<file path="src/rtl/instr_seq_decoder_pkg.sv">
// Package instr_seq_pkg: shared encodings for the instruction sequencer.
//   - opcode field values (ins[15:11])
//   - branch condition codes (ins[10:8] of Bcc)
//   - ALU operation codes driven on alu_op
//   - FSM state enumeration
package instr_seq_pkg;

    localparam logic [4:0] OP_LHI = 5'b00001;
    localparam logic [4:0] OP_LLI = 5'b00010;
    localparam logic [4:0] OP_LDR = 5'b00011;
    localparam logic [4:0] OP_STR = 5'b00101;
    localparam logic [4:0] OP_ALU = 5'b00110;
    localparam logic [4:0] OP_BCC = 5'b11000;
    localparam logic [4:0] OP_SYS = 5'b11100;  // NOP when ins[0]=0, HLT when ins[0]=1

    localparam logic [2:0] COND_AL = 3'b000;
    localparam logic [2:0] COND_Z  = 3'b001;
    localparam logic [2:0] COND_NZ = 3'b010;
    localparam logic [2:0] COND_N  = 3'b011;
    localparam logic [2:0] COND_C  = 3'b100;
    localparam logic [2:0] COND_V  = 3'b101;

    localparam logic [1:0] ALU_ADD = 2'b00;
    localparam logic [1:0] ALU_SUB = 2'b01;
    localparam logic [1:0] ALU_LHI = 2'b10;
    localparam logic [1:0] ALU_LLI = 2'b11;

    typedef enum logic [2:0] {
        S_IDLE,
        S_FETCH,
        S_DECODE,
        S_EXEC,
        S_MEM,
        S_WB,
        S_HALT
    } state_e;

endpackage

</file>
<file path="src/rtl/instr_seq_decoder_if.sv">
// Interface instr_seq_if: all sequencer I/O except clk/rst.
//   master modport: the sequencer (control inputs, flags, PC, ext load in;
//                   ALU/RF/PC/memory controls and status out)
//   slave modport : the surrounding datapath / program loader
interface instr_seq_if #(
    parameter int DATA_W = 16,
    parameter int MEM_AW = 8,
    parameter int RF_AW  = 3
);
    logic              start;
    logic              step;
    logic [15:0]       instr_i;
    logic              alu_n, alu_z, alu_c, alu_v;
    logic [DATA_W-1:0] alu_o;
    logic [DATA_W-1:0] rf_b;
    logic [MEM_AW-1:0] pc_addr;
    logic              ext_mem_wen;
    logic [MEM_AW-1:0] ext_mem_addr;
    logic [DATA_W-1:0] ext_mem_data;

    logic [1:0]        alu_op;
    logic              alu_imm_sel;
    logic [DATA_W-1:0] alu_imm;
    logic              rf_wen;
    logic [RF_AW-1:0]  rf_waddr, rf_raddr_a, rf_raddr_b;
    logic              pc_en, pc_jump;
    logic [MEM_AW-1:0] pc_off;
    logic              mem_wen, mem_ren;
    logic [MEM_AW-1:0] mem_addr;
    logic [DATA_W-1:0] mem_wdata;
    logic              busy, done, illegal;
    logic [15:0]       ins;

    modport master (
        input  start, step, instr_i, alu_n, alu_z, alu_c, alu_v, alu_o, rf_b,
               pc_addr, ext_mem_wen, ext_mem_addr, ext_mem_data,
        output alu_op, alu_imm_sel, alu_imm, rf_wen, rf_waddr, rf_raddr_a,
               rf_raddr_b, pc_en, pc_jump, pc_off, mem_wen, mem_ren, mem_addr,
               mem_wdata, busy, done, illegal, ins
    );

    modport slave (
        output start, step, instr_i, alu_n, alu_z, alu_c, alu_v, alu_o, rf_b,
               pc_addr, ext_mem_wen, ext_mem_addr, ext_mem_data,
        input  alu_op, alu_imm_sel, alu_imm, rf_wen, rf_waddr, rf_raddr_a,
               rf_raddr_b, pc_en, pc_jump, pc_off, mem_wen, mem_ren, mem_addr,
               mem_wdata, busy, done, illegal, ins
    );

endinterface

</file>
<file path="src/rtl/instr_seq_decoder_cond.sv">
// instr_seq_cond: combinational branch-condition evaluation.
//   cond_i          3-bit Bcc condition code
//   n_i/z_i/c_i/v_i ALU flags of the current EXEC result
//   taken_o         1 when the branch is taken (codes above 101 never taken)
module instr_seq_cond
    import instr_seq_pkg::*;
(
    input  logic [2:0] cond_i,
    input  logic       n_i,
    input  logic       z_i,
    input  logic       c_i,
    input  logic       v_i,
    output logic       taken_o
);

    always_comb begin
        taken_o = 1'b0;
        case (cond_i)
            COND_AL: taken_o = 1'b1;
            COND_Z:  taken_o = z_i;
            COND_NZ: taken_o = ~z_i;
            COND_N:  taken_o = n_i;
            COND_C:  taken_o = c_i;
            COND_V:  taken_o = v_i;
            default: taken_o = 1'b0;
        endcase
    end

endmodule

</file>
<file path="src/rtl/instr_seq_decoder.sv">
// instr_seq_decoder: multi-cycle fetch/decode/execute sequencer.
//   clk  rising-edge clock
//   rst  synchronous active-high reset
//   bus  instr_seq_if.master: start/step, instruction word, ALU flags/result,
//        store data, PC, external program-load path in; ALU/RF/PC/data-memory
//        controls, status (busy/done/illegal) and latched instruction out.
// Optional build macro ID_SINGLE_STEP_EN: each FETCH waits for one registered
// rising edge on step; without it step is ignored.
module instr_seq_decoder
    import instr_seq_pkg::*;
#(
    parameter int DATA_W = 16,
    parameter int MEM_AW = 8,
    parameter int RF_AW  = 3
) (
    input logic         clk,
    input logic         rst,
    instr_seq_if.master bus
);

    state_e      state_q, state_d;
    logic [15:0] ins_q, ins_d;
    logic        done_q, done_d;
    logic        illegal_q, illegal_d;
    logic        fetch_go;
    logic        taken;
    logic        legal;

    logic [4:0]  op;
    logic [2:0]  rd, ra, rb;
    logic [7:0]  imm8;
    logic [4:0]  imm5;

    assign op   = ins_q[15:11];
    assign rd   = ins_q[10:8];
    assign ra   = ins_q[7:5];
    assign rb   = ins_q[4:2];
    assign imm8 = ins_q[7:0];
    assign imm5 = ins_q[4:0];

    assign legal = op inside {OP_LHI, OP_LLI, OP_LDR, OP_STR, OP_ALU, OP_BCC, OP_SYS};

    // Only the low MEM_AW bits of alu_o form the data address.
    logic unused_alu_bits;
    assign unused_alu_bits = ^bus.alu_o;

    instr_seq_cond u_cond (
        .cond_i  (rd),
        .n_i     (bus.alu_n),
        .z_i     (bus.alu_z),
        .c_i     (bus.alu_c),
        .v_i     (bus.alu_v),
        .taken_o (taken)
    );

`ifdef ID_SINGLE_STEP_EN
    // step is synchronised through two flops; a rising edge arms one fetch,
    // so a pulse arriving before FETCH is not lost.
    logic step_q, step_qq, pend_q, pend_d;

    assign pend_d   = (pend_q & ~(state_q == S_FETCH)) | (step_q & ~step_qq);
    assign fetch_go = pend_q;

    always_ff @(posedge clk) begin
        if (rst) begin
            step_q  <= 1'b0;
            step_qq <= 1'b0;
            pend_q  <= 1'b0;
        end else begin
            step_q  <= bus.step;
            step_qq <= step_q;
            pend_q  <= pend_d;
        end
    end
`else
    logic unused_step;
    assign unused_step = bus.step;
    assign fetch_go    = 1'b1;
`endif

    always_ff @(posedge clk) begin
        if (rst) begin
            state_q   <= S_IDLE;
            ins_q     <= '0;
            done_q    <= 1'b0;
            illegal_q <= 1'b0;
        end else begin
            state_q   <= state_d;
            ins_q     <= ins_d;
            done_q    <= done_d;
            illegal_q <= illegal_d;
        end
    end

    assign bus.done    = done_q;
    assign bus.illegal = illegal_q;
    assign bus.ins     = ins_q;

    always_comb begin
        state_d         = state_q;
        ins_d           = ins_q;
        done_d          = done_q;
        illegal_d       = illegal_q;
        bus.alu_op      = ALU_ADD;
        bus.alu_imm_sel = 1'b0;
        bus.alu_imm     = '0;
        bus.rf_wen      = 1'b0;
        bus.rf_waddr    = '0;
        bus.rf_raddr_a  = '0;
        bus.rf_raddr_b  = '0;
        bus.pc_en       = 1'b0;
        bus.pc_jump     = 1'b0;
        bus.pc_off      = '0;
        bus.mem_wen     = 1'b0;
        bus.mem_ren     = 1'b0;
        bus.mem_addr    = '0;
        bus.mem_wdata   = '0;
        bus.busy        = 1'b1;

        // Decoded datapath controls stay stable from DECODE through WB.
        if (state_q inside {S_DECODE, S_EXEC, S_MEM, S_WB}) begin
            bus.rf_raddr_a = RF_AW'(ra);
            bus.rf_raddr_b = RF_AW'(rb);
            bus.rf_waddr   = RF_AW'(rd);
            case (op)
                OP_LHI: begin
                    bus.alu_op      = ALU_LHI;
                    bus.alu_imm_sel = 1'b1;
                    bus.alu_imm     = DATA_W'(imm8);
                end
                OP_LLI: begin
                    bus.alu_op      = ALU_LLI;
                    bus.alu_imm_sel = 1'b1;
                    bus.alu_imm     = DATA_W'(imm8);
                end
                OP_LDR, OP_STR: begin
                    bus.alu_op      = ALU_ADD;
                    bus.alu_imm_sel = 1'b1;
                    bus.alu_imm     = DATA_W'($signed(imm5));
                end
                OP_ALU:  bus.alu_op = ins_q[0] ? ALU_SUB : ALU_ADD;
                OP_BCC:  bus.pc_off = MEM_AW'($signed(imm8));
                default: ;
            endcase
        end

        unique case (state_q)
            S_IDLE, S_HALT: begin
                bus.busy      = 1'b0;
                bus.mem_wen   = bus.ext_mem_wen;
                bus.mem_addr  = bus.ext_mem_addr;
                bus.mem_wdata = bus.ext_mem_data;
                if (bus.start) begin
                    state_d   = S_FETCH;
                    done_d    = 1'b0;
                    illegal_d = 1'b0;
                end
            end
            S_FETCH: begin
                if (fetch_go) begin
                    ins_d   = bus.instr_i;
                    state_d = S_DECODE;
                end
            end
            S_DECODE: begin
                if (legal) begin
                    state_d = S_EXEC;
                end else begin
                    illegal_d = 1'b1;
                    state_d   = S_HALT;
                end
            end
            S_EXEC: begin
                case (op)
                    OP_LHI, OP_LLI, OP_ALU: state_d = S_WB;
                    OP_LDR, OP_STR:         state_d = S_MEM;
                    OP_BCC: begin
                        bus.pc_en   = 1'b1;
                        bus.pc_jump = taken;
                        state_d     = S_FETCH;
                    end
                    OP_SYS: begin
                        if (ins_q[0]) begin
                            done_d  = 1'b1;
                            state_d = S_HALT;
                        end else begin
                            bus.pc_en = 1'b1;
                            state_d   = S_FETCH;
                        end
                    end
                    default: state_d = S_HALT;
                endcase
            end
            S_MEM: begin
                bus.mem_addr = bus.alu_o[MEM_AW-1:0];
                if (op == OP_LDR) begin
                    bus.mem_ren = 1'b1;
                    state_d     = S_WB;
                end else begin
                    bus.mem_wen   = 1'b1;
                    bus.mem_wdata = bus.rf_b;
                    bus.pc_en     = 1'b1;
                    state_d       = S_FETCH;
                end
            end
            S_WB: begin
                bus.rf_wen = 1'b1;
                bus.pc_en  = 1'b1;
                state_d    = S_FETCH;
            end
        endcase

        // A reset cycle aborts the instruction: no strobe may escape.
        if (rst) begin
            bus.rf_wen  = 1'b0;
            bus.pc_en   = 1'b0;
            bus.pc_jump = 1'b0;
            bus.mem_wen = 1'b0;
            bus.mem_ren = 1'b0;
        end
    end

endmodule
</file>
<file path="src/flat_wrapper.sv">
// flat-port wrapper written by rule: the top's interface ports become plain ports
module instr_seq_decoder_flat import instr_seq_pkg::*;
#(
    parameter int DATA_W = 16,
    parameter int MEM_AW = 8,
    parameter int RF_AW  = 3
)
  (clk, rst, bus_start, bus_step, bus_instr_i, bus_alu_n, bus_alu_z, bus_alu_c, bus_alu_v, bus_alu_o, bus_rf_b, bus_pc_addr, bus_ext_mem_wen, bus_ext_mem_addr, bus_ext_mem_data, bus_alu_op, bus_alu_imm_sel, bus_alu_imm, bus_rf_wen, bus_rf_waddr, bus_rf_raddr_a, bus_rf_raddr_b, bus_pc_en, bus_pc_jump, bus_pc_off, bus_mem_wen, bus_mem_ren, bus_mem_addr, bus_mem_wdata, bus_busy, bus_done, bus_illegal, bus_ins);
  instr_seq_if #(.DATA_W(DATA_W), .MEM_AW(MEM_AW), .RF_AW(RF_AW)) bus_i ();
  input logic clk;
  input logic rst;
  input wire logic [$bits(bus_i.start)-1:0] bus_start;
  input wire logic [$bits(bus_i.step)-1:0] bus_step;
  input wire logic [$bits(bus_i.instr_i)-1:0] bus_instr_i;
  input wire logic [$bits(bus_i.alu_n)-1:0] bus_alu_n;
  input wire logic [$bits(bus_i.alu_z)-1:0] bus_alu_z;
  input wire logic [$bits(bus_i.alu_c)-1:0] bus_alu_c;
  input wire logic [$bits(bus_i.alu_v)-1:0] bus_alu_v;
  input wire logic [$bits(bus_i.alu_o)-1:0] bus_alu_o;
  input wire logic [$bits(bus_i.rf_b)-1:0] bus_rf_b;
  input wire logic [$bits(bus_i.pc_addr)-1:0] bus_pc_addr;
  input wire logic [$bits(bus_i.ext_mem_wen)-1:0] bus_ext_mem_wen;
  input wire logic [$bits(bus_i.ext_mem_addr)-1:0] bus_ext_mem_addr;
  input wire logic [$bits(bus_i.ext_mem_data)-1:0] bus_ext_mem_data;
  output wire logic [$bits(bus_i.alu_op)-1:0] bus_alu_op;
  output wire logic [$bits(bus_i.alu_imm_sel)-1:0] bus_alu_imm_sel;
  output wire logic [$bits(bus_i.alu_imm)-1:0] bus_alu_imm;
  output wire logic [$bits(bus_i.rf_wen)-1:0] bus_rf_wen;
  output wire logic [$bits(bus_i.rf_waddr)-1:0] bus_rf_waddr;
  output wire logic [$bits(bus_i.rf_raddr_a)-1:0] bus_rf_raddr_a;
  output wire logic [$bits(bus_i.rf_raddr_b)-1:0] bus_rf_raddr_b;
  output wire logic [$bits(bus_i.pc_en)-1:0] bus_pc_en;
  output wire logic [$bits(bus_i.pc_jump)-1:0] bus_pc_jump;
  output wire logic [$bits(bus_i.pc_off)-1:0] bus_pc_off;
  output wire logic [$bits(bus_i.mem_wen)-1:0] bus_mem_wen;
  output wire logic [$bits(bus_i.mem_ren)-1:0] bus_mem_ren;
  output wire logic [$bits(bus_i.mem_addr)-1:0] bus_mem_addr;
  output wire logic [$bits(bus_i.mem_wdata)-1:0] bus_mem_wdata;
  output wire logic [$bits(bus_i.busy)-1:0] bus_busy;
  output wire logic [$bits(bus_i.done)-1:0] bus_done;
  output wire logic [$bits(bus_i.illegal)-1:0] bus_illegal;
  output wire logic [$bits(bus_i.ins)-1:0] bus_ins;
  assign bus_i.start = bus_start;
  assign bus_i.step = bus_step;
  assign bus_i.instr_i = bus_instr_i;
  assign bus_i.alu_n = bus_alu_n;
  assign bus_i.alu_z = bus_alu_z;
  assign bus_i.alu_c = bus_alu_c;
  assign bus_i.alu_v = bus_alu_v;
  assign bus_i.alu_o = bus_alu_o;
  assign bus_i.rf_b = bus_rf_b;
  assign bus_i.pc_addr = bus_pc_addr;
  assign bus_i.ext_mem_wen = bus_ext_mem_wen;
  assign bus_i.ext_mem_addr = bus_ext_mem_addr;
  assign bus_i.ext_mem_data = bus_ext_mem_data;
  assign bus_alu_op = bus_i.alu_op;
  assign bus_alu_imm_sel = bus_i.alu_imm_sel;
  assign bus_alu_imm = bus_i.alu_imm;
  assign bus_rf_wen = bus_i.rf_wen;
  assign bus_rf_waddr = bus_i.rf_waddr;
  assign bus_rf_raddr_a = bus_i.rf_raddr_a;
  assign bus_rf_raddr_b = bus_i.rf_raddr_b;
  assign bus_pc_en = bus_i.pc_en;
  assign bus_pc_jump = bus_i.pc_jump;
  assign bus_pc_off = bus_i.pc_off;
  assign bus_mem_wen = bus_i.mem_wen;
  assign bus_mem_ren = bus_i.mem_ren;
  assign bus_mem_addr = bus_i.mem_addr;
  assign bus_mem_wdata = bus_i.mem_wdata;
  assign bus_busy = bus_i.busy;
  assign bus_done = bus_i.done;
  assign bus_illegal = bus_i.illegal;
  assign bus_ins = bus_i.ins;
  instr_seq_decoder #(.DATA_W(DATA_W), .MEM_AW(MEM_AW), .RF_AW(RF_AW)) u_core (.clk(clk), .rst(rst), .bus(bus_i));
endmodule
</file>
<file path="config.mk">
export PLATFORM = ihp-sg13g2
export DESIGN_NAME = instr_seq_decoder_flat
export DESIGN_NICKNAME = d
export VERILOG_FILES = /design/src/rtl/instr_seq_decoder_pkg.sv /design/src/rtl/instr_seq_decoder_if.sv /design/src/rtl/instr_seq_decoder_cond.sv /design/src/rtl/instr_seq_decoder.sv /design/src/flat_wrapper.sv
export SDC_FILE = /design/constraint.sdc
export NUM_CORES = 1
export LEC_CHECK = 0
export ABC_CLOCK_PERIOD_IN_PS = 1000
export BUFFER_PORTS_ARGS = -buffer_cell sg13g2_buf_2
export CORE_MARGIN = 35
export CORE_UTILIZATION = 38
export DETAILED_ROUTE_END_ITERATION = 16
export GPL_TIMING_DRIVEN = 1
export PLACE_DENSITY_LB_ADDON = 0.2
export SKIP_LAST_GASP = 1
export SLEW_MARGIN = 30
export SYNTH_ARGS = -nofsm -noshare
export SYNTH_HDL_FRONTEND = slang
export SYNTH_SLANG_ARGS = --single-unit
</file>
<file path="constraint.sdc">
create_clock -name clk -period 1 [get_ports clk]
set_clock_uncertainty 0.2 [all_clocks]
set_input_delay 0 -clock clk [delete_from_list [all_inputs] [get_ports clk]]
set_output_delay 0 -clock clk [all_outputs]
set_load 0.02 [all_outputs]
</file>
==> results of run 1 <==
[area by class of cell]
class / count / area (µm²)
clock inverters: 3 / 16.3
clock buffers: 5 / 72.6
inverters: 29 / 167
repair buffers: 280 / 3640
multi-input cells: 219 / 2230
flip-flops and latches: 21 / 1040
fillers: 308 / 1310
tie cells: 21 / 152
[worst max-delay path: cells and delay by family, from the launching register on]
family                 cells  cell delay (ns)
flip-flops                 1             0.22
buffers and inverters      4             0.36
AND/OR/NAND/NOR            4             0.44
[cells in the mapped netlist (all sizes together)]
cell / number / area (µm²)
a21o: 1 / 12.7
a21oi: 30 / 272
a221oi: 3 / 43.5
a22oi: 9 / 97.6
and2: 18 / 163
and4: 1 / 14.5
buf: 26 / 258
dfrbpq: 21 / 1030
inv: 29 / 160
mux2: 9 / 163
nand2: 63 / 457
nand2b: 5 / 45.4
nand3: 9 / 81.6
nand3b: 1 / 12.7
nand4: 5 / 54.4
nor2: 24 / 185
nor2b: 6 / 58.1
nor3: 2 / 18.1
nor4: 4 / 43.5
o21ai: 23 / 209
or2: 3 / 27.2
or3: 1 / 12.7
tiehi: 1 / 7.26
xnor2: 1 / 14.5
xor2: 1 / 14.5
[final timing paths]
path,from,to,slack [ns],cells after the start
min,rst,bus_pc_en,0.03,3
max reg2reg,u_core.bus.ins[12]$_SDFFE_PP0P_,u_core.state_q[0]$_SDFFE_PP0P_,-0.37,8
min reg2reg,u_core.bus.done$_SDFFE_PP0P_,u_core.bus.done$_SDFFE_PP0P_,0.11,2
max,u_core.bus.ins[12]$_SDFFE_PP0P_,bus_alu_imm[0],-0.41,8
[registers in the layout (all words and copies together), names as in the netlist]
name,flops
u_core.bus.ins,16
u_core.state_q,3
u_core.bus.done,1
u_core.bus.illegal,1
[per-stage QoR]
stage                     hold WS [ns]  instance area (µm²)  power (W)  instances  util (%)
after global routing            0.0311                 7320    0.00684        578      84.8
after detailed placement       -0.0261                 5580    0.00493        520      64.7
final                           0.0264                 7320    0.00653        578      84.8
after floorplan                 -0.109                 3850    0.00352        316         -
after CTS                       0.0188                 6700    0.00579        565      77.7
after global placement         -0.0287                 5580    0.00487        520      64.7
[routing by layer]
layer,routed length (µm),global-route usage (%)
Metal4,1440,0.497
Metal2,10500,23.5
Metal3,6700,10.3
Metal5,4,0
[report_power, final]
group	total, W	internal (W)	switching (W)
clock network	0.000421	0.000194	0.000226
logic	0.00454	0.00220	0.00233
registers	0.00157	0.00141	0.000158
total	0.00653	0.00381	0.00272
[timing repair]
item	4_1_cts	5_1_grt
gates resized for setup	64	49
setup endpoints to repair	87	88
endpoints found under the hold margin	21	0
setup buffers	21	16
pin swaps	30	32
hold buffers	18	0
[cell families after synthesis]
logic type	share of synthesized area, %
compound gates	18.4
xor+xnor	0.840
buf+inv	12.1
flops	29.8
mux	4.73
other cells	0.210
simple gates	34.0
==> results.json, run 1 <==
{
  "cts_buffers": 5,
  "cts_sinks": 21,
  "dieArea_um2": 27300,
  "grt_overflow": 0,
  "period_share_pct": 141,
  "end_kind": "output port",
  "preCtsSetupSlack_ns": -0.135,
  "outcome": "finished, violations left",
  "layout_min_cycle_time_ns": 1.41,
  "port_buffers": 155,
  "layout.nets": 666,
  "drv_fanout": 0,
  "post_drt_wl_per_cell_um": 32.2,
  "grt_max_degree": 9,
  "first_iter_violations": 261,
  "cts_root_buffer": "buf_4",
  "required_ns": 0.80,
  "ant_nets": 0,
  "place.gp.congestion": 0.577,
  "drive_above_1_share_pct": 48.4,
  "hpwl_um": 12800,
  "critPathLaunchType": "register",
  "vias": 3232,
  "hold_viol": 0,
  "clk_latency_ns": 0.20,
  "setup_ws_ns": -0.414,
  "synth-seq-cells": 21,
  "cts_tree": "built",
  "most-common-layout-cells": "buf_2 (141), buf_1 (59), buf_8 (47), nand2_1 (42), inv_1 (27)",
  "critPathKind": "reg -> out",
  "synthesis.area_um2": 3450,
  "vdd_drop_max_uv": 21900,
  "slew_viol_final": 0,
  "fmax_mhz": 707,
  "final_common_cell": "buf_2",
  "rows": 24,
  "worstPathCellList": "buf_1 -> buf_1 -> buf_2 -> nand2_2 -> nand3_1 -> nor2b_2 -> and2_2 -> buf_8",
  "violations": "setup timing",
  "diodes": 0,
  "syn2layout_area_growth_pct": 112,
  "io_pins": 173,
  "grt_pass1_vias": 2966,
  "coreArea_um2": 8620,
  "worst-path-max-fanout": 5,
  "crit_path_frequent_cell": "buf_1",
  "grt_pass1_wl_um": 23800,
  "cp.arrival_ns": 1.21,
  "grt_setup_unrepaired": "yes",
  "cts-htree-levels": 2,
  "tightest_slew_ns": 0.186,
  "dieWidth_um": 165,
  "start_util_pct": 40.1,
  "num_tap_cells": 0,
  "power.density_nw_per_um2": 892,
  "antenna_found_initial": 0,
  "cpPeakStageDelay_ns": 0.22,
  "ys_seq_area_share_pct": 29.8,
  "finalSetupTns_ns": -23.54,
  "avgSynthCellArea_um2": 11.7,
  "yosysUniqueCellTypes": 31,
  "vias_per_cell": 5.59,
  "clk_pin_slew_ns": 0.05,
  "worstHoldPathType": "in -> out",
  "drtPass1Iterations": 4,
  "cts_buffer_depth": 2,
  "maxSlewHeadroom_pct": 92.6,
  "leakage_nw": 176,
  "drcViolationCount": 0,
  "routed_wirelength_um": 18600,
  "dieHeight_um": 165,
  "yosysWarnings": 1,
  "synthCells": 296,
  "drv_cap": 0,
  "worst_path_max_delay_cell": "dfrbpq_2",
  "track_usage_pct": 8.19,
  "setup_viol": 87
}
Power figures use the tool's default switching activity.
==> run 2, diff against run 1 <==
--- a/config.mk
+++ b/config.mk
@@ -12,6 +12,7 @@
 export DETAILED_ROUTE_END_ITERATION = 16
 export GPL_TIMING_DRIVEN = 1
 export PLACE_DENSITY_LB_ADDON = 0.2
+export RECOVER_POWER = 25
 export SKIP_LAST_GASP = 1
 export SLEW_MARGIN = 30
 export SYNTH_ARGS = -nofsm -noshare
==> run 2 against run 1 <==
Critical path depth unchanged. Sequential share of layout area about the same. First-iteration DRC count increased by 18%. Hold slack got worse by 0.0029 ns. The flow still finishes with violations (setup timing). Critical endpoint unchanged. Highest routed layer unchanged. Combinational power about the same. Sequential cell count unchanged. Largest cell class unchanged.
==> results.json, run 2 (synthesized netlist as in run 1, its figures left out) <==
{
  "place.gp.congestion": 0.577,
  "slew_viol_final": 0,
  "ant_nets": 0,
  "layout.nets": 666,
  "vias": 3215,
  "first_iter_violations": 307,
  "track_usage_pct": 8.19,
  "metal3_length_um": 6690,
  "dieArea_um2": 27300,
  "tightest_slew_ns": 0.188,
  "cts_buffers": 5,
  "grt_setup_unrepaired": "yes",
  "worstHoldPathType": "in -> out",
  "cpPeakStageDelay_ns": 0.22,
  "setup_viol": 87,
  "port_buffers": 155,
  "violations": "setup timing",
  "cts_sinks": 21,
  "num_tap_cells": 0,
  "worstPathCellList": "buf_1 -> buf_1 -> buf_2 -> nand2_2 -> nand3_1 -> nor2b_2 -> and2_2 -> buf_8",
  "final_cell_area_um2": 7310,
  "rows": 24,
  "grt_pass1_wl_um": 23800,
  "setup_ws_ns": -0.410,
  "drcViolationCount": 0,
  "cts_buffer_depth": 2,
  "outcome": "finished, violations left",
  "period_share_pct": 141,
  "final_common_cell": "buf_2",
  "vdd_drop_max_uv": 21900,
  "metal2Wirelength_um": 10300,
  "start_util_pct": 40.1,
  "grt_max_degree": 9,
  "syn2layout_area_growth_pct": 112,
  "power.density_nw_per_um2": 891,
  "worst-path-max-fanout": 5,
  "routed_wirelength_um": 18600,
  "required_ns": 0.80,
  "fmax_mhz": 709,
  "vias_per_cell": 5.56,
  "antenna_found_initial": 0,
  "drtPass1Iterations": 4,
  "leakage_nw": 176,
  "finalSetupTns_ns": -23.33,
  "largest_register_ff_count": 16,
  "most-common-layout-cells": "buf_2 (137), buf_1 (63), buf_8 (47), nand2_1 (42), inv_1 (27)",
  "grt_overflow": 0,
  "hold_viol": 0,
  "hpwl_um": 12800,
  "instances_no_fill": 578,
  "io_pins": 173,
  "clk_pin_slew_ns": 0.05,
  "clk_latency_ns": 0.20,
  "diodes": 0,
  "cts_tree": "built",
  "placed_area_um2": 5580,
  "maxSlewHeadroom_pct": 92.5,
  "crit_path_frequent_cell": "buf_1",
  "cts-htree-levels": 2,
  "fillers": 310,
  "critPathLaunchType": "register",
  "end_kind": "output port",
  "final_util_pct": 84.8,
  "dieHeight_um": 165,
  "cts_root_buffer": "buf_4",
  "wl_metal4_um": 1590,
  "dieWidth_um": 165,
  "drv_cap": 0,
  "critPathKind": "reg -> out",
  "post_drt_wl_per_cell_um": 32.2,
  "grt_pass1_vias": 2966,
  "dp.cells": 520,
  "layout_min_cycle_time_ns": 1.41,
  "worst_path_max_delay_cell": "dfrbpq_2",
  "cp.arrival_ns": 1.21,
  "coreArea_um2": 8620,
  "drive_above_1_share_pct": 47.8,
  "drv_fanout": 0
}
run 2: changes by cell type in the layout (fill, tap and decap cells not counted):
cell and change:
buf_1 +4, buf_2 -4
run 2: critical path: cells and delay by family (launching register included):
family	cells	cell delay, ns
simple gates	4	0.44
buf+inv	4	0.36
flops	1	0.22
run 2: metrics by stage:
step                      hold slack, ns  worst slack (ns)  total power, W
final                             0.0235            -0.410         0.00651
after detailed placement         -0.0261            -0.135         0.00493
after global routing              0.0311            -0.467         0.00683
after floorplan                   -0.109            -0.212         0.00352
after CTS                         0.0188            -0.295         0.00579
after global placement           -0.0287            -0.119         0.00487
run 2: worst paths after layout:
| check | startpoint | endpoint | slack [ns] | depth (start not counted) |
|---|---|---|---|---|
| min reg2reg | u_core.bus.done$_SDFFE_PP0P_ | u_core.bus.done$_SDFFE_PP0P_ | 0.11 | 2 |
| min | rst | bus_pc_en | 0.02 | 3 |
| max | u_core.bus.ins[12]$_SDFFE_PP0P_ | bus_alu_imm[0] | -0.41 | 8 |
| max reg2reg | u_core.bus.ins[12]$_SDFFE_PP0P_ | u_core.state_q[0]$_SDFFE_PP0P_ | -0.35 | 8 |
run 2: final cells by class:
class | instances | area [µm²] | share of cell area [%]
sequential | 21 | 1040 | 14.3
timing repair buffer | 280 | 3630 | 49.7
clock buffer | 5 | 72.6 | 0.993
clock inverter | 3 | 16.3 | 0.223
inverter | 29 | 167 | 2.28
tie | 21 | 152 | 2.09
multi-input combinational | 219 | 2230 | 30.5
run 2: repair_timing:
item | in CTS | in global routing
hold buffers | 18 | 0
pin swaps | 30 | 32
endpoints found under the hold margin | 21 | 0
setup endpoints to repair | 87 | 88
gates cloned | 0 | 0
resized for setup | 64 | 49
setup buffers | 21 | 16
run 2: routing by layer:
| metal | global-route usage [%] | part of all wire [%] | vias to the layer above |
|---|---|---|---|
| Metal1 | - | - | 1519 |
| Metal2 | 23.5 | 55 | 1504 |
| Metal3 | 10.3 | 36 | 190 |
| Metal4 | 0.497 | 8.5 | 2 |
| Metal5 | 0 | 0.13 | - |
run 2: report_power, final:
part           internal [W]  switching, W  total (W)
Clock              0.000194      0.000219   0.000413
Combinational       0.00220       0.00233    0.00453
Sequential          0.00141      0.000159    0.00157
Total               0.00380       0.00271    0.00651
==> run 3, diff against run 2 <==
--- a/config.mk
+++ b/config.mk
@@ -13,6 +13,7 @@
 export GPL_TIMING_DRIVEN = 1
 export PLACE_DENSITY_LB_ADDON = 0.2
 export RECOVER_POWER = 25
+export REMOVE_ABC_BUFFERS = 1
 export SKIP_LAST_GASP = 1
 export SLEW_MARGIN = 30
 export SYNTH_ARGS = -nofsm -noshare
==> run 3 against run 2 <==
The flow still finishes with violations (setup timing). Critical path depth decreased by 4. Register-to-register slack about the same. Combinational power decreased by 2%. Global-route usage decreased by 0.88 points. Clock power decreased by 1%. Sequential share of layout area increased by 0.75 points. Routed wire length decreased by 10%. Die area unchanged. Sequential power about the same. Clock-buffer cell count unchanged. Sequential cell count unchanged. Critical path type unchanged. Critical endpoint is now bus_alu_imm[8].
==> results.json, run 3 (synthesized netlist as in run 1, its figures left out) <==
{
  "final_util_pct": 80.7,
  "p_switching_w": 0.00259,
  "required_ns": 0.80,
  "routed_wirelength_um": 16700,
  "drive_above_1_share_pct": 47.1,
  "slew_viol_final": 0,
  "maxSlewHeadroom_pct": 91.6,
  "fmax_mhz": 719,
  "outcome": "finished, violations left",
  "cts-htree-levels": 2,
  "cts_buffer_depth": 2,
  "grt_pass1_vias": 2850,
  "violations": "setup timing",
  "largest_register_ff_count": 16,
  "crit_path_frequent_cell": "buf_2",
  "cp.arrival_ns": 1.19,
  "antenna_found_initial": 0,
  "setup_ws_ns": -0.392,
  "drv_fanout": 0,
  "place.gp.congestion": 0.604,
  "finalSetupTns_ns": -27.88,
  "post_drt_wl_per_cell_um": 28.9,
  "drtPass1Iterations": 4,
  "drv_cap": 0,
  "power.density_nw_per_um2": 919,
  "syn2layout_area_growth_pct": 101,
  "reg2regPathDepth": 10,
  "coreArea_um2": 8620,
  "dieArea_um2": 27300,
  "rows": 24,
  "worst_path_max_delay_cell": "and4_2",
  "ant_nets": 0,
  "cpPeakStageDelay_ns": 0.28,
  "final_common_cell": "buf_2",
  "track_usage_pct": 7.32,
  "vias_per_cell": 5.25,
  "hold_viol": 0,
  "most-common-layout-cells": "buf_2 (149), buf_1 (59), nand2_1 (40), buf_8 (37), inv_1 (26)",
  "reg2reg_from": "u_core.state_q[2]$_SDFFE_PP0P_",
  "grt_overflow": 0,
  "finalPower_w": 0.00639,
  "clk_pin_slew_ns": 0.05,
  "end_kind": "output port",
  "p_sw_share_pct": 40.6,
  "setup_viol": 87,
  "period_share_pct": 139,
  "cts_buffers": 5,
  "internal_power_w": 0.00380,
  "cts_tree": "built",
  "drcViolationCount": 0,
  "vias": 3033,
  "critPathLaunchType": "register",
  "tightest_slew_ns": 0.211,
  "combPwrFrac_pct": 69.5,
  "whs_path_depth": 4,
  "vdd_drop_max_uv": 15100,
  "io_pins": 173,
  "critPathKind": "reg -> out",
  "dieWidth_um": 165,
  "hpwl_um": 12600,
  "worst-path-max-fanout": 8,
  "first_iter_violations": 203,
  "grt_setup_unrepaired": "yes",
  "layout_min_cycle_time_ns": 1.39,
  "dieHeight_um": 165,
  "clk_latency_ns": 0.19,
  "critPathLaunch": "u_core.state_q[2]$_SDFFE_PP0P_",
  "num_tap_cells": 0,
  "dp.cells": 517,
  "holdCritStartpoint": "bus_ext_mem_data[2]",
  "worstPathCellList": "xor2_1 -> buf_2 -> and4_2 -> buf_2",
  "diodes": 0,
  "grt_pass1_wl_um": 21500,
  "clock_power_share_pct": 6.4,
  "cts_sinks": 21,
  "layout.nets": 666,
  "leakage_nw": 179,
  "seqPwrFrac_pct": 24.2,
  "start_util_pct": 40.1,
  "worstHoldPathType": "in -> out",
  "port_buffers": 155,
  "instances_no_fill": 578,
  "grt_max_degree": 9,
  "cts_root_buffer": "buf_4"
}
[run 3: cell count changes in the layout (fill, tap and decap cells not counted), sizes merged]
cell,delta
dlygate4sd3,+4
buf,-4
[run 3: path summary, 6_finish.rpt]
path                                     endpoint  slack, ns
setup reg to reg  u_core.bus.ins[10]$_SDFFE_PP0P_      -0.34
hold / removal                   bus_mem_wdata[2]       0.03
setup / recovery                   bus_alu_imm[8]      -0.39
hold reg to reg   u_core.bus.illegal$_SDFFE_PP0P_       0.11
[run 3: repair_timing]
| item | 4_1_cts | 5_1_grt |
|---|---|---|
| setup endpoints to repair | 87 | 87 |
| endpoints found under the hold margin | 21 | 0 |
| cloned | 0 | 0 |
| pin swaps | 25 | 34 |
| gates resized for setup | 64 | 64 |
| setup buffers | 15 | 20 |
| hold buffers | 22 | 0 |
[run 3: metrics by stage]
stage	setup WS [ns]	instance area (µm²)	hold WS, ns
after floorplan	-0.681	3340	-0.147
after global placement	-0.171	5410	-0.0314
after detailed placement	-0.198	5410	-0.0278
after CTS	-0.375	6420	0.0306
after global routing	-0.485	6960	0.0428
final	-0.392	6960	0.0274
[run 3: routing by layer]
metal | vias up | GRT usage, % | wire length [µm]
Metal1 | 1527 | - | -
Metal3 | 109 | 11.8 | 7410
Metal2 | 1397 | 18.0 | 8680
Metal4 | 0 | 0.0994 | 615
Metal5 | - | 0 | 0
[run 3: final cells by class]
cell class	instances	area (µm²)
Fill cell	375	1670
Multi-Input combinational cell	219	2210
Clock buffer	5	72.6
Sequential cell	21	1040
Timing Repair Buffer	280	3290
Clock inverter	3	16.3
Tie cell	21	152
Inverter	29	172
[run 3: power groups by stage]
stage | Clock, W | Sequential, W | Combinational (W)
final | 0.000407 | 0.00154 | 0.00444
after global routing | 0.000445 | 0.00156 | 0.00474
after CTS | 0.000414 | 0.00153 | 0.00383
after detailed placement | 0 | 0.00153 | 0.00325
after global placement | 0 | 0.00153 | 0.00320
after floorplan | 0 | 0.00169 | 0.00142
[run 3: worst max-delay path, delay by kind of cell, from the launching register on]
| family | cells | cell delay [ns] |
|---|---|---|
| xor+xnor | 1 | 0.20 |
| buf+inv | 2 | 0.32 |
| flops | 1 | 0.20 |
| simple gates | 1 | 0.28 |
